### config.mk
export PLATFORM = ihp-sg13g2
export DESIGN_NAME = goldschmidt_iter
export DESIGN_NICKNAME = d
export VERILOG_FILES = /design/src/rtl/goldschmidt_iter.sv
export SDC_FILE = /design/constraint.sdc
export NUM_CORES = 1
export LEC_CHECK = 0
export BUFFER_PORTS_ARGS = -buffer_cell sg13g2_buf_2
export CORE_UTILIZATION = 26
export DETAILED_ROUTE_END_ITERATION = 6
export PLACE_DENSITY = 0.46
export SKIP_CTS_REPAIR_TIMING = 1
export SLEW_MARGIN = 10
export SYNTH_ARGS = -nofsm -noshare
export SYNTH_HDL_FRONTEND = slang
export SYNTH_SLANG_ARGS = --single-unit
### constraint.sdc
create_clock -name clk -period 3.75 [get_ports clk]
set_clock_uncertainty 0.1 [all_clocks]
set_input_delay 0.75 -clock clk [delete_from_list [all_inputs] [get_ports clk]]
set_output_delay 0.75 -clock clk [all_outputs]
set_load 0.005 [all_outputs]
### src/rtl/goldschmidt_iter.sv
// goldschmidt_iter: multi-cycle Goldschmidt divider, q = n/d in Q2.14.
// The divisor is normalized (d[7]=1). A small external seed ROM, addressed
// by d[6:4], supplies the first factor F = 1 + rom_data/8.
// Optional macro GS_ROUND_EN: round-half-up on every N/D product instead of
// plain truncation.
module goldschmidt_iter #(
  parameter int ITERS = 3
) (
  input  logic        clk,
  input  logic        rst,
  input  logic        start,
  input  logic [7:0]  n,
  input  logic [7:0]  d,
  output logic [2:0]  rom_addr,
  input  logic [2:0]  rom_data,
  output logic        busy,
  output logic        done,
  output logic        err,
  output logic [15:0] q
);

  typedef enum logic [1:0] {IDLE, LOOKUP, ITER, DONE} state_t;

`ifdef GS_ROUND_EN
  localparam logic [31:0] RND = 32'h0000_2000;
`else
  localparam logic [31:0] RND = 32'h0000_0000;
`endif

  // The counter compares against ITERS-1, so 3 bits cover ITERS up to 7
  // without wrapping.
  localparam logic [2:0] LAST = 3'(ITERS - 1);

  state_t      r_state, w_next;
  logic [15:0] r_n, r_d, r_f, r_q;
  logic [2:0]  r_cnt, r_rom_addr;
  logic        r_err, r_done;
  logic [15:0] w_n_new, w_d_new;

  // Q2.14 x Q2.14 products keep bits [29:14]; anything above is dropped.
  assign w_n_new = 16'((32'(r_n) * 32'(r_f) + RND) >> 14);
  assign w_d_new = 16'((32'(r_d) * 32'(r_f) + RND) >> 14);

  // State register
  always_ff @(posedge clk) begin
    if (rst) r_state <= IDLE;
    else     r_state <= w_next;
  end

  // Next-state logic; a bad divisor skips the iterations entirely
  always_comb begin
    w_next = r_state;
    case (r_state)
      IDLE:    if (start) w_next = LOOKUP;
      LOOKUP:  w_next = r_err ? DONE : ITER;
      ITER:    if (r_cnt == LAST) w_next = DONE;
      DONE:    w_next = IDLE;
      default: w_next = IDLE;
    endcase
  end

  // Datapath: operand capture, seed load, and the N/D/F refinement step
  always_ff @(posedge clk) begin
    if (rst) begin
      r_n        <= '0;
      r_d        <= '0;
      r_f        <= '0;
      r_q        <= '0;
      r_cnt      <= '0;
      r_rom_addr <= '0;
      r_err      <= 1'b0;
      r_done     <= 1'b0;
    end else begin
      // done is registered off DONE so it lands while the FSM is back in
      // IDLE; this keeps the repeat period at ITERS+3 with start held high.
      r_done <= (r_state == DONE);
      case (r_state)
        IDLE: begin
          if (start) begin
            r_n        <= {2'b00, n, 6'b0};
            r_d        <= {2'b00, d, 6'b0};
            r_rom_addr <= d[6:4];
            r_err      <= ~d[7];
          end
        end
        LOOKUP: begin
          r_f   <= {2'b01, rom_data, 11'b0};
          r_cnt <= '0;
          if (r_err) r_q <= 16'hFFFF;
        end
        ITER: begin
          r_n   <= w_n_new;
          r_d   <= w_d_new;
          r_f   <= 16'h8000 - w_d_new;
          r_cnt <= r_cnt + 3'd1;
          if (r_cnt == LAST) r_q <= w_n_new;
        end
        default: ;
      endcase
    end
  end

  assign rom_addr = r_rom_addr;
  assign busy     = (r_state != IDLE);
  assign done     = r_done;
  assign err      = r_err;
  assign q        = r_q;

endmodule

Word-level counts from Yosys, hierarchy flattened
Cells that the tools add are included.

Output and inout port bits: 22. Flip-flop bits (word level): 74. Memories kept: 0. Bits in writable memories: 0. ROM bits: 0. Latch bits: 0.

Shift operators: 0. Reductions and logical operators: 8. Divide/modulo/power cells: 0. Bitwise operators: 1. Equal/unequal tests: 7. Mux-type cells: 13. $add $sub $neg: 2. $mul: 2. Order comparisons: 0.

Operators with widths (count): 16-bit case mux with 2 select lines (4); 16-bit 2-to-1 mux (4); 16-bit by 16-bit multiplier with 30-bit output (2); 16-bit subtractor (first input constant) (1); 2-bit case mux with 4 select lines (1); 2-bit inequality test (second input constant) (3); 3-bit case mux with 2 select lines (1); 2-bit AND reduction (3); 2-bit nonzero test (3); 2-bit equality test (second input constant) (2); 2-bit 2-to-1 mux (2); 3-bit by 1-bit adder with 3-bit output (second input constant) (1); 3-bit by 2-bit equality test with 1-bit output (second input constant) (1); 3-bit AND reduction (1); 2-bit by 1-bit equality test with 1-bit output (second input constant) (1); 2-bit zero test (1); 1-bit 2-to-1 mux (1); 1-bit inverter (1).

Longest topological paths before layout
Gate-level depths: netlist of the first run.

Depth after elaboration: 3. Depth in mapped cells: 38. Gate-level depth less buffers: 26.

Worst setup path before layout of the first run
OpenSTA, ideal clock, no wires.

Path type: reg-to-reg. From: reg r_f[4]. To: reg r_f[14]. Required time: 3511 ps. Arrival time: 3909 ps. Cell stages (with the launch flop): 34. Setup slack: -398 ps. Library setup time: 139 ps. Path through: dfrbpq_1 -> buf_4 -> buf_8 -> buf_8 -> buf_4 -> nand2_1 -> xor2_1 -> xnor2_1 -> o21ai_1 -> buf_1 -> a221oi_1 -> xnor2_1 -> xor2_1 -> a21oi_1 -> xnor2_1 -> xnor2_1 -> a221oi_1 -> o21ai_1 -> o21ai_1 -> buf_2 -> a21o_1 -> o21ai_1 -> xor2_1 -> and3_1 -> buf_1 -> nand3_1 -> buf_4 -> nor4_2 -> nand3_1 -> nand2b_2 -> nor2_2 -> nand3b_1 -> xnor2_1 -> a221oi_1.

Cells in the longest elaborated chain, start to end: 3.

Ends and longest elaborated chain: start, declared (line 35) `logic [15:0] r_n, r_d, r_f, r_q;`; start signal, assigned (line 87) `r_f <= {2'b01, rom_data, 11'b0};`; start signal, assigned (line 94) `r_f <= 16'h8000 - w_d_new;`; 16-bit by 16-bit multiplier with 30-bit output (line 42) `assign w_d_new = 16'((32'(r_d) * 32'(r_f) + RND) >> 14);`; 16-bit subtractor (line 94); 16-bit case mux with 2 select lines (line 77) `case (r_state)`.

Every way passes these cells. A chain may end at the register's enable or synchronous reset.

Final worst setup path of the first run
From: reg r_f[3]. To: reg r_d[12].

Cells in the longest elaborated chain, start to end: 2.

Ends and longest elaborated chain: 16-bit by 16-bit multiplier with 30-bit output (line 42); 16-bit case mux with 2 select lines (line 77); end signal, assigned (line 81) `r_d <= {2'b00, d, 6'b0};`; end signal, assigned (line 93) `r_d <= w_d_new;`; end, declared (line 35).

Every way passes these cells.

==> impl_metrics.py, run 1 <==
metrics = {
    "clock_network": {
        "numCtsBuffers": 17,
        "clock-sinks": 74,
        "cts_root_buf": "buf_16",
        "clock_latency_ns": 0.23,
        "cts_buffer_depth": 2,
        "htreeDepth": 4,
        "clk_pin_slew_ns": 0.03,
        "cts_tree": "done",
    },
    "setup_path": {
        "cp.required_ns": 3.74,
        "start_kind": "flop",
        "critPathMaxStageDelay_ns": 0.24,
        "criticalPathCategory": "flop to flop",
        "crit_start": "r_f[3]",
        "critPathBufInv": 8,
        "cp_max_fo": 5,
        "cp_slowest_cell": "or4_1",
        "crit_top_cell": "buf_1",
        "worstReg2RegStart": "r_f[3]",
        "cp.arrival_ns": 4.48,
        "crit_family": "simple AND/OR/NAND/NOR gates",
        "critPathCaptureType": "flop",
    },
    "global_routing": {
        "grt_max_degree": 17,
        "use_metal3": 0.120,
        "grt_pass1_vias": 31762,
        "antenna_found_initial": 0,
        "gr-usage-all-layers": 0.0716,
        "use_metal2": 0.169,
        "grt_overflow": 0,
        "grt_first_pass_wirelength_um": 193000,
        "metal4_usage": 0.00151,
        "busiest_layer": "Metal2",
    },
    "routing": {
        "wl_per_cell_um": 20.4,
        "routed-wl-metal3_um": 54200,
        "dr_wl_metal4_um": 3340,
        "wl_um": 124000,
        "routed-via-count": 32446,
        "first_iter_violations": 1351,
        "drcViolationCount": 0,
        "ant_nets": 0,
        "wl_metal2_um": 66100,
        "dr.pass1.iters": 5,
        "viasPerCell": 5.36,
    },
    "pwr": {
        "switchingPower_uw": 1640,
        "swShare": 0.363,
        "comb_power_share": 0.512,
        "power.internal_uw": 2860,
        "ir_worst_vdd_mv": 4.81,
        "p_leak_uw": 7.84,
        "total_power_uw": 4510,
        "power_density_mw_per_mm2": 72.9,
        "pwr-share-seq": 0.263,
        "clkPwrFrac": 0.225,
    },
    "placement": {
        "gp_congestion": 0.466,
        "port_buffers": 43,
        "dp_slack_ns": -1.15,
        "post-dp-hpwl_um": 105000,
    },
    "timing": {
        "rsz0062_at_grt": "true",
        "max_freq_mhz": 223,
        "fanout_violations": 1,
        "setup_violations": 46,
        "period_minus_slack_ns": 4.49,
        "post-route-period-util": 1.20,
        "hold_violations": 0,
        "layout_setup_ws_ns": -0.741,
        "worst_pin_slew_ns": 0.623,
        "drv_slew": 0,
        "relSlewSlack": 0.751,
    },
    "hold_path": {
        "hp-class": "flop to flop",
        "hold_start": "q[11]",
    },
    "layout": {
        "final_cell_mix": "1,581 x buf_1, 738 x nand2_1, 620 x xnor2_1",
        "final_common_cell": "buf_1",
        "layout-drive-gt1-share": 0.0896,
        "insertedDiodeCount": 0,
        "syn2layout_area_growth_pct": 28.0,
        "fin_util": 0.336,
        "num-nets-final": 6068,
    },
    "floorplanning": {
        "core_area_mm2": 0.184,
        "dieArea_mm2": 0.217,
        "taps": 0,
        "start_util": 0.263,
        "die_x_um": 466,
        "die_h_um": 466,
        "row_count": 113,
        "io_pins": 44,
    },
    "flow_run": {
        "maxCapViolCount": 0,
    },
    "logic_synthesis": {
        "ys.warnings.count": 1,
        "syn_area_mm2": 0.0483,
        "synth-seq-area-share": 0.0750,
        "synth_seq_cells": 74,
        "synth_ff_type": "dfrbpq_1",
        "avgSynthCellArea_um2": 10.8,
        "yosysUniqueCellTypes": 38,
        "syn-instance-count": 4484,
    },
    "status": {
        "violations": "fanout limit, setup timing",
        "status": "finished, violations left",
    },
}
==> worst paths after layout <==
path	cells past startpoint	slack [ns]	end
hold / removal	2	0.20	q[11]
hold reg to reg	2	0.20	q[11]
setup reg to reg	32	-0.74	r_d[12]
setup / recovery	32	-0.74	r_d[12]
==> through the flow <==
stage          cells  hold slack (ns)  TNS, ns  area (um^2)
3_3_place_gp    5905            0.195   -23.81        59100
2_1_floorplan   4557            0.185    -1.97        49200
3_5_place_dp    5906            0.195   -39.22        59100
4_1_cts         5937            0.203   -43.92        60000
6_report        6058            0.198   -19.12        61900
5_1_grt         6058            0.215   -40.56        61900
==> final cells by class <==
cell class                 instances  area (um^2)
clock buffer                      25          829
clock inverter                     6         32.7
fill                           12864       122000
inverter                         125          686
multi-input combinational       3819        39800
sequential                        74         3660
tie                               74          537
timing repair buffer            1935        16300
==> power groups by stage <==
stage,Sequential (uW),Combinational [uW],Clock (uW)
after floorplan,1160,1480,0
after global placement,1190,2160,0
after detailed placement,1190,2180,0
after CTS,1180,2190,1030
after global routing,1190,2550,1070
final,1190,2310,1010
==> sequential cells by signal, summed over array words and instances, names as in the netlist <==
| name | count |
|---|---|
| r_n | 16 |
| r_state | 2 |
| r_cnt | 3 |
| r_d | 16 |
| q | 16 |
| done | 1 |
| rom_addr | 3 |
| r_f | 16 |
| err | 1 |
==> cell families after synthesis <==
family / Yosys count / share of synthesized area
and+or+nand+nor: 1962 / 0.341
AOI/OAI and AO/OA: 987 / 0.205
xor gates and xnor gates: 840 / 0.252
buffers and inverters: 590 / 0.116
DFF: 74 / 0.0750
muxes: 30 / 0.0113
other: 1 / 0.000150
==> metal layers <==
layer   part of all wire  up-vias
Metal3              0.44      475
Metal5          0.000040        -
Metal4             0.027        4
Metal2              0.53    14069
Metal1                 -    17898
==> worst min-delay path, delay by kind of cell, from the launching register on <==
kind,cells,cell delay (ns)
simple gates,1,0.03
flops,1,0.18
compound gates,1,0.06
==> synth_stat cells (62+ instances only) <==
| cell | n | area share |
|---|---|---|
| buf_2 | 86 | 0.016 |
| a221oi_1 | 62 | 0.019 |
| nand2_1 | 773 | 0.12 |
| buf_1 | 280 | 0.042 |
| nor3_1 | 70 | 0.013 |
| a21o_1 | 95 | 0.025 |
| nand3_1 | 109 | 0.020 |
| nor2_1 | 337 | 0.051 |
| nand4_1 | 81 | 0.018 |
| dfrbpq_1 | 74 | 0.075 |
| a21oi_1 | 289 | 0.054 |
| a22oi_1 | 130 | 0.029 |
| xnor2_1 | 620 | 0.19 |
| nor2b_1 | 68 | 0.013 |
| xor2_1 | 220 | 0.066 |
| inv_1 | 125 | 0.014 |
| or2_1 | 142 | 0.027 |
| nand2b_1 | 99 | 0.019 |
| o21ai_1 | 407 | 0.076 |
| and2_1 | 139 | 0.026 |
Note: power is estimated with default switching activity, not from simulation.
==> run 2: changes to the inputs <==
--- a/config.mk
+++ b/config.mk
@@ -6,9 +6,13 @@
 export NUM_CORES = 1
 export LEC_CHECK = 0
 export BUFFER_PORTS_ARGS = -buffer_cell sg13g2_buf_2
+export CELL_PAD_IN_SITES_DETAIL_PLACEMENT = 1
+export CELL_PAD_IN_SITES_GLOBAL_PLACEMENT = 2
+export CORE_MARGIN = 17
 export CORE_UTILIZATION = 26
+export CTS_CLUSTER_DIAMETER = 30
 export DETAILED_ROUTE_END_ITERATION = 6
-export PLACE_DENSITY = 0.46
+export PLACE_DENSITY = 0.66
 export SKIP_CTS_REPAIR_TIMING = 1
 export SLEW_MARGIN = 10
 export SYNTH_ARGS = -nofsm -noshare
==> run 2 against run 1 <==
  * The run still ends with fanout limit, setup timing unresolved
  * Global-route usage increased by 0.81 points
  * Critical path depth grew 2
  * Wire length rose by 12%
  * Via count grew 1.8%
  * Non-clock buffer count grew 26
  * Sequential cell count is the same
  * Register-to-register slack lost 0.05 ns
  * Cell count is 0.45% higher
  * Largest power group unchanged
  * Combinational power grew 5%
  * Sequential share of layout area is essentially flat
==> impl_metrics.py, run 2 (synthesis results as in run 1) <==
metrics = {
    "layout": {
        "final_cell_mix": "1,567 x buf_1, 748 x nand2_1, 620 x xnor2_1",
        "stdcell_area_mm2": 0.0619,
        "fin_util": 0.337,
        "num-nets-final": 6094,
        "syn2layout_area_growth_pct": 28.1,
        "layout-drive-gt1-share": 0.0930,
        "multiInputGateArea_mm2": 0.0397,
        "insertedDiodeCount": 0,
        "seq_area_mm2": 0.00365,
        "fin_cells": 6085,
        "fill_cells": 14866,
        "final_common_cell": "buf_1",
    },
    "floorplanning": {
        "die_h_um": 465,
        "io_pins": 44,
        "start_util": 0.263,
        "dieArea_mm2": 0.216,
        "row_count": 113,
        "die_x_um": 465,
        "core_area_mm2": 0.184,
        "taps": 0,
    },
    "placement": {
        "post-dp-hpwl_um": 119000,
        "place_area_mm2": 0.0592,
        "port_buffers": 43,
        "dp_slack_ns": -0.962,
        "dp.cells": 5929,
        "gp_congestion": 0.476,
    },
    "setup_path": {
        "cp_max_fo": 8,
        "start_kind": "flop",
        "cp.arrival_ns": 4.54,
        "r2r_cells": 34,
        "cp_slowest_cell": "xor2_1",
        "cp.required_ns": 3.75,
        "critPathCaptureType": "flop",
        "crit_top_cell": "o21ai_1",
        "worstReg2RegStart": "r_f[5]",
        "critPathMaxStageDelay_ns": 0.20,
        "crit_start": "r_f[5]",
        "criticalPathCategory": "flop to flop",
    },
    "routing": {
        "wl_um": 138000,
        "viasPerCell": 5.43,
        "wl_per_cell_um": 22.7,
        "first_iter_violations": 1318,
        "dr.pass1.iters": 4,
        "drcViolationCount": 0,
        "routed-via-count": 33041,
        "ant_nets": 0,
    },
    "global_routing": {
        "grt_first_pass_wirelength_um": 214000,
        "grt_pass1_vias": 33832,
        "gr-usage-all-layers": 0.0797,
        "grt_max_degree": 17,
        "grt_overflow": 0,
        "antenna_found_initial": 0,
    },
    "timing": {
        "setup_violations": 50,
        "layout_setup_ws_ns": -0.789,
        "hold_violations": 0,
        "relSlewSlack": 0.728,
        "post-route-period-util": 1.21,
        "rsz0062_at_grt": "true",
        "fanout_violations": 1,
        "period_minus_slack_ns": 4.54,
        "worst_pin_slew_ns": 0.682,
        "drv_slew": 0,
        "holdWs_ns": 0.202,
        "max_freq_mhz": 220,
    },
    "hold_path": {
        "hold_start": "q[3]",
        "hp-class": "flop to flop",
        "hold_depth": 2,
    },
    "pwr": {
        "power.internal_uw": 2910,
        "clkPwrFrac": 0.223,
        "comb_power_share": 0.521,
        "p_leak_uw": 7.24,
        "swShare": 0.372,
        "switchingPower_uw": 1730,
        "power_density_mw_per_mm2": 75.0,
        "ir_worst_vdd_mv": 3.68,
        "pwr-share-seq": 0.256,
    },
    "clock_network": {
        "cts_root_buf": "buf_16",
        "numCtsBuffers": 17,
        "htreeDepth": 4,
        "clk_pin_slew_ns": 0.03,
        "cts_tree": "done",
        "cts_buffer_depth": 2,
        "clock_latency_ns": 0.24,
        "clock-sinks": 74,
    },
    "status": {
        "violations": "fanout limit, setup timing",
        "status": "finished, violations left",
    },
    "flow_run": {
        "maxCapViolCount": 0,
    },
}
[run 2: path summary, 6_finish.rpt]
| check | endpoint | slack, ns |
|---|---|---|
| max | r_n[14] | -0.79 |
| min reg2reg | q[3] | 0.20 |
| max reg2reg | r_n[14] | -0.79 |
| min | q[3] | 0.20 |
[run 2: power groups by stage]
stage                     Combinational, uW  Sequential (uW)  Clock (uW)
after floorplan                        1480             1160           0
after global placement                 2200             1190           0
after CTS                              2250             1190        1050
final                                  2420             1190        1030
after global routing                   2670             1190        1080
after detailed placement               2240             1200           0
[run 2: layout make-up]
| class | instances | area share |
|---|---|---|
| sequential | 74 | 0.0589 |
| tie | 74 | 0.00867 |
| timing repair buffer | 1961 | 0.266 |
| multi-input combinational | 3819 | 0.642 |
| clock inverter | 6 | 0.000527 |
| clock buffer | 26 | 0.0135 |
| inverter | 125 | 0.0111 |
[run 2: per-stage QoR]
stage | TNS, ns | total power, uW
finish | -23.71 | 4640
CTS | -32.38 | 4480
detailed placement | -30.16 | 3440
global route | -45.59 | 4940
floorplan | -1.97 | 2640
global placement | -24.03 | 3390
[run 2: critical path: cells and delay by family (launching register included)]
family                    cells  cell delay [ns]
xor gates and xnor gates      4             0.64
DFF                           1             0.19
AOI/OAI and AO/OA            13             1.66
and+or+nand+nor               9             0.93
buffers and inverters         8             0.86
[run 2: layer usage]
layer   up-vias  global-route usage  wire (um)
Metal2    14744               0.200      78100
Metal4        0             0.00188       2570
Metal1    17952                   -          -
Metal5        -                   0          0
Metal3      345               0.124      57300
==> run 3: changes to the inputs <==
--- a/config.mk
+++ b/config.mk
@@ -8,6 +8,7 @@
 export BUFFER_PORTS_ARGS = -buffer_cell sg13g2_buf_2
 export CELL_PAD_IN_SITES_DETAIL_PLACEMENT = 1
 export CELL_PAD_IN_SITES_GLOBAL_PLACEMENT = 2
+export CORE_ASPECT_RATIO = 1.2
 export CORE_MARGIN = 17
 export CORE_UTILIZATION = 26
 export CTS_CLUSTER_DIAMETER = 30
==> run 3 against run 2 <==
  * First-iteration DRC count is 21% higher
  * Maximum frequency is 1.0% higher
  * Core utilization is 0.27 points higher
  * Sequential power hardly changed
  * The run still ends with fanout limit, setup timing unresolved
==> impl_metrics.py, run 3 (synthesis results as in run 1) <==
metrics = {
    "status": {
        "status": "finished, violations left",
        "violations": "fanout limit, setup timing",
    },
    "pwr": {
        "p_leak_uw": 7.22,
        "switchingPower_uw": 1700,
        "ir_worst_vdd_mv": 4.20,
        "comb_power_share": 0.519,
        "clkPwrFrac": 0.223,
        "total_power_uw": 4610,
        "swShare": 0.369,
        "power.internal_uw": 2900,
        "power_density_mw_per_mm2": 73.6,
        "pwr-share-seq": 0.259,
    },
    "placement": {
        "gp_congestion": 0.466,
        "dp_slack_ns": -1.02,
        "port_buffers": 43,
        "post-dp-hpwl_um": 118000,
    },
    "floorplanning": {
        "taps": 0,
        "die_x_um": 428,
        "io_pins": 44,
        "die_h_um": 506,
        "dieArea_mm2": 0.217,
        "core_area_mm2": 0.184,
        "start_util": 0.262,
        "row_count": 124,
    },
    "layout": {
        "final_common_cell": "buf_1",
        "layout-drive-gt1-share": 0.100,
        "insertedDiodeCount": 0,
        "fin_util": 0.339,
        "final_cell_mix": "1,600 x buf_1, 733 x nand2_1, 620 x xnor2_1",
        "syn2layout_area_growth_pct": 29.4,
        "num-nets-final": 6139,
    },
    "timing": {
        "hold_violations": 0,
        "setup_violations": 46,
        "finalSetupTns_ns": -20.44,
        "period_minus_slack_ns": 4.49,
        "layout_setup_ws_ns": -0.744,
        "drv_slew": 0,
        "relSlewSlack": 0.782,
        "worst_pin_slew_ns": 0.546,
        "fanout_violations": 1,
        "post-route-period-util": 1.20,
        "holdWs_ns": 0.201,
        "max_freq_mhz": 223,
        "rsz0062_at_grt": "true",
    },
    "global_routing": {
        "grt_first_pass_wirelength_um": 213000,
        "grt_overflow": 0,
        "grt_pass1_vias": 32985,
        "gr-usage-all-layers": 0.0787,
        "grt_max_degree": 17,
        "antenna_found_initial": 0,
    },
    "clock_network": {
        "cts_buffer_depth": 2,
        "clock_latency_ns": 0.22,
        "clk_pin_slew_ns": 0.03,
        "cts_tree": "done",
        "clock-sinks": 74,
        "numCtsBuffers": 17,
        "htreeDepth": 4,
        "cts_root_buf": "buf_16",
    },
    "routing": {
        "wl_um": 137000,
        "ant_nets": 0,
        "dr.pass1.iters": 5,
        "drcViolationCount": 0,
        "first_iter_violations": 1597,
        "viasPerCell": 5.40,
        "routed-via-count": 33082,
        "wl_per_cell_um": 22.3,
    },
    "flow_run": {
        "maxCapViolCount": 0,
    },
    "setup_path": {
        "cp.arrival_ns": 4.49,
        "criticalPathCategory": "flop to flop",
        "start_kind": "flop",
        "crit_top_cell": "buf_2",
        "cp_max_fo": 8,
        "critPathMaxStageDelay_ns": 0.21,
        "cp.required_ns": 3.74,
        "cp_slowest_cell": "xor2_1",
        "critPathCaptureType": "flop",
    },
    "hold_path": {
        "hp-class": "flop to flop",
    },
}
-- run 3: cell types whose count changed in the layout (fill, tap and decap cells not counted), sizes merged --
| cell | change |
|---|---|
| buf | +45 |
-- run 3: final cells by class --
cell class / instances / area [um^2]
Clock inverter: 6 / 32.7
Clock buffer: 26 / 836
Tie cell: 74 / 537
Multi-Input combinational cell: 3819 / 39800
Sequential cell: 74 / 3660
Inverter: 125 / 688
Fill cell: 14916 / 122000
Timing Repair Buffer: 2006 / 16900
-- run 3: power by group through the flow --
stage          clock network, uW  logic (uW)  registers (uW)
2_1_floorplan                  0        1480            1160
3_3_place_gp                   0        2150            1200
3_5_place_dp                   0        2200            1200
4_1_cts                     1040        2210            1190
5_1_grt                     1080        2630            1200
6_report                    1030        2390            1190
-- run 3: metal layers --
metal / vias to the layer above / global-route usage / routed length, um
Metal1: 18055 / - / -
Metal2: 14605 / 0.213 / 82200
Metal3: 418 / 0.112 / 51800
Metal4: 4 / 0 / 2730
Metal5: - / 0 / 18
-- run 3: path summary, 6_finish.rpt --
path | end | cells past startpoint | from | slack, ns
max | r_f[13] | 39 | r_f[4] | -0.74
min | q[11] | 2 | q[11] | 0.20
max reg2reg | r_f[13] | 39 | r_f[4] | -0.74
min reg2reg | q[11] | 2 | q[11] | 0.20
-- run 3: critical path: cells and delay by family, from the launching register on --
family          cells  cell delay [ns]
buf+inv            14             1.38
flops               1             0.20
compound gates      6             0.51
xor+xnor            6             0.80
simple gates       13             1.37
-- run 3: stage by stage --
step                      instance area [um^2]  cells
after floorplan                          49200   4557
after global placement                   59200   5941
after detailed placement                 59200   5942
after CTS                                60100   5974
after global routing                     62500   6130
final                                    62500   6130
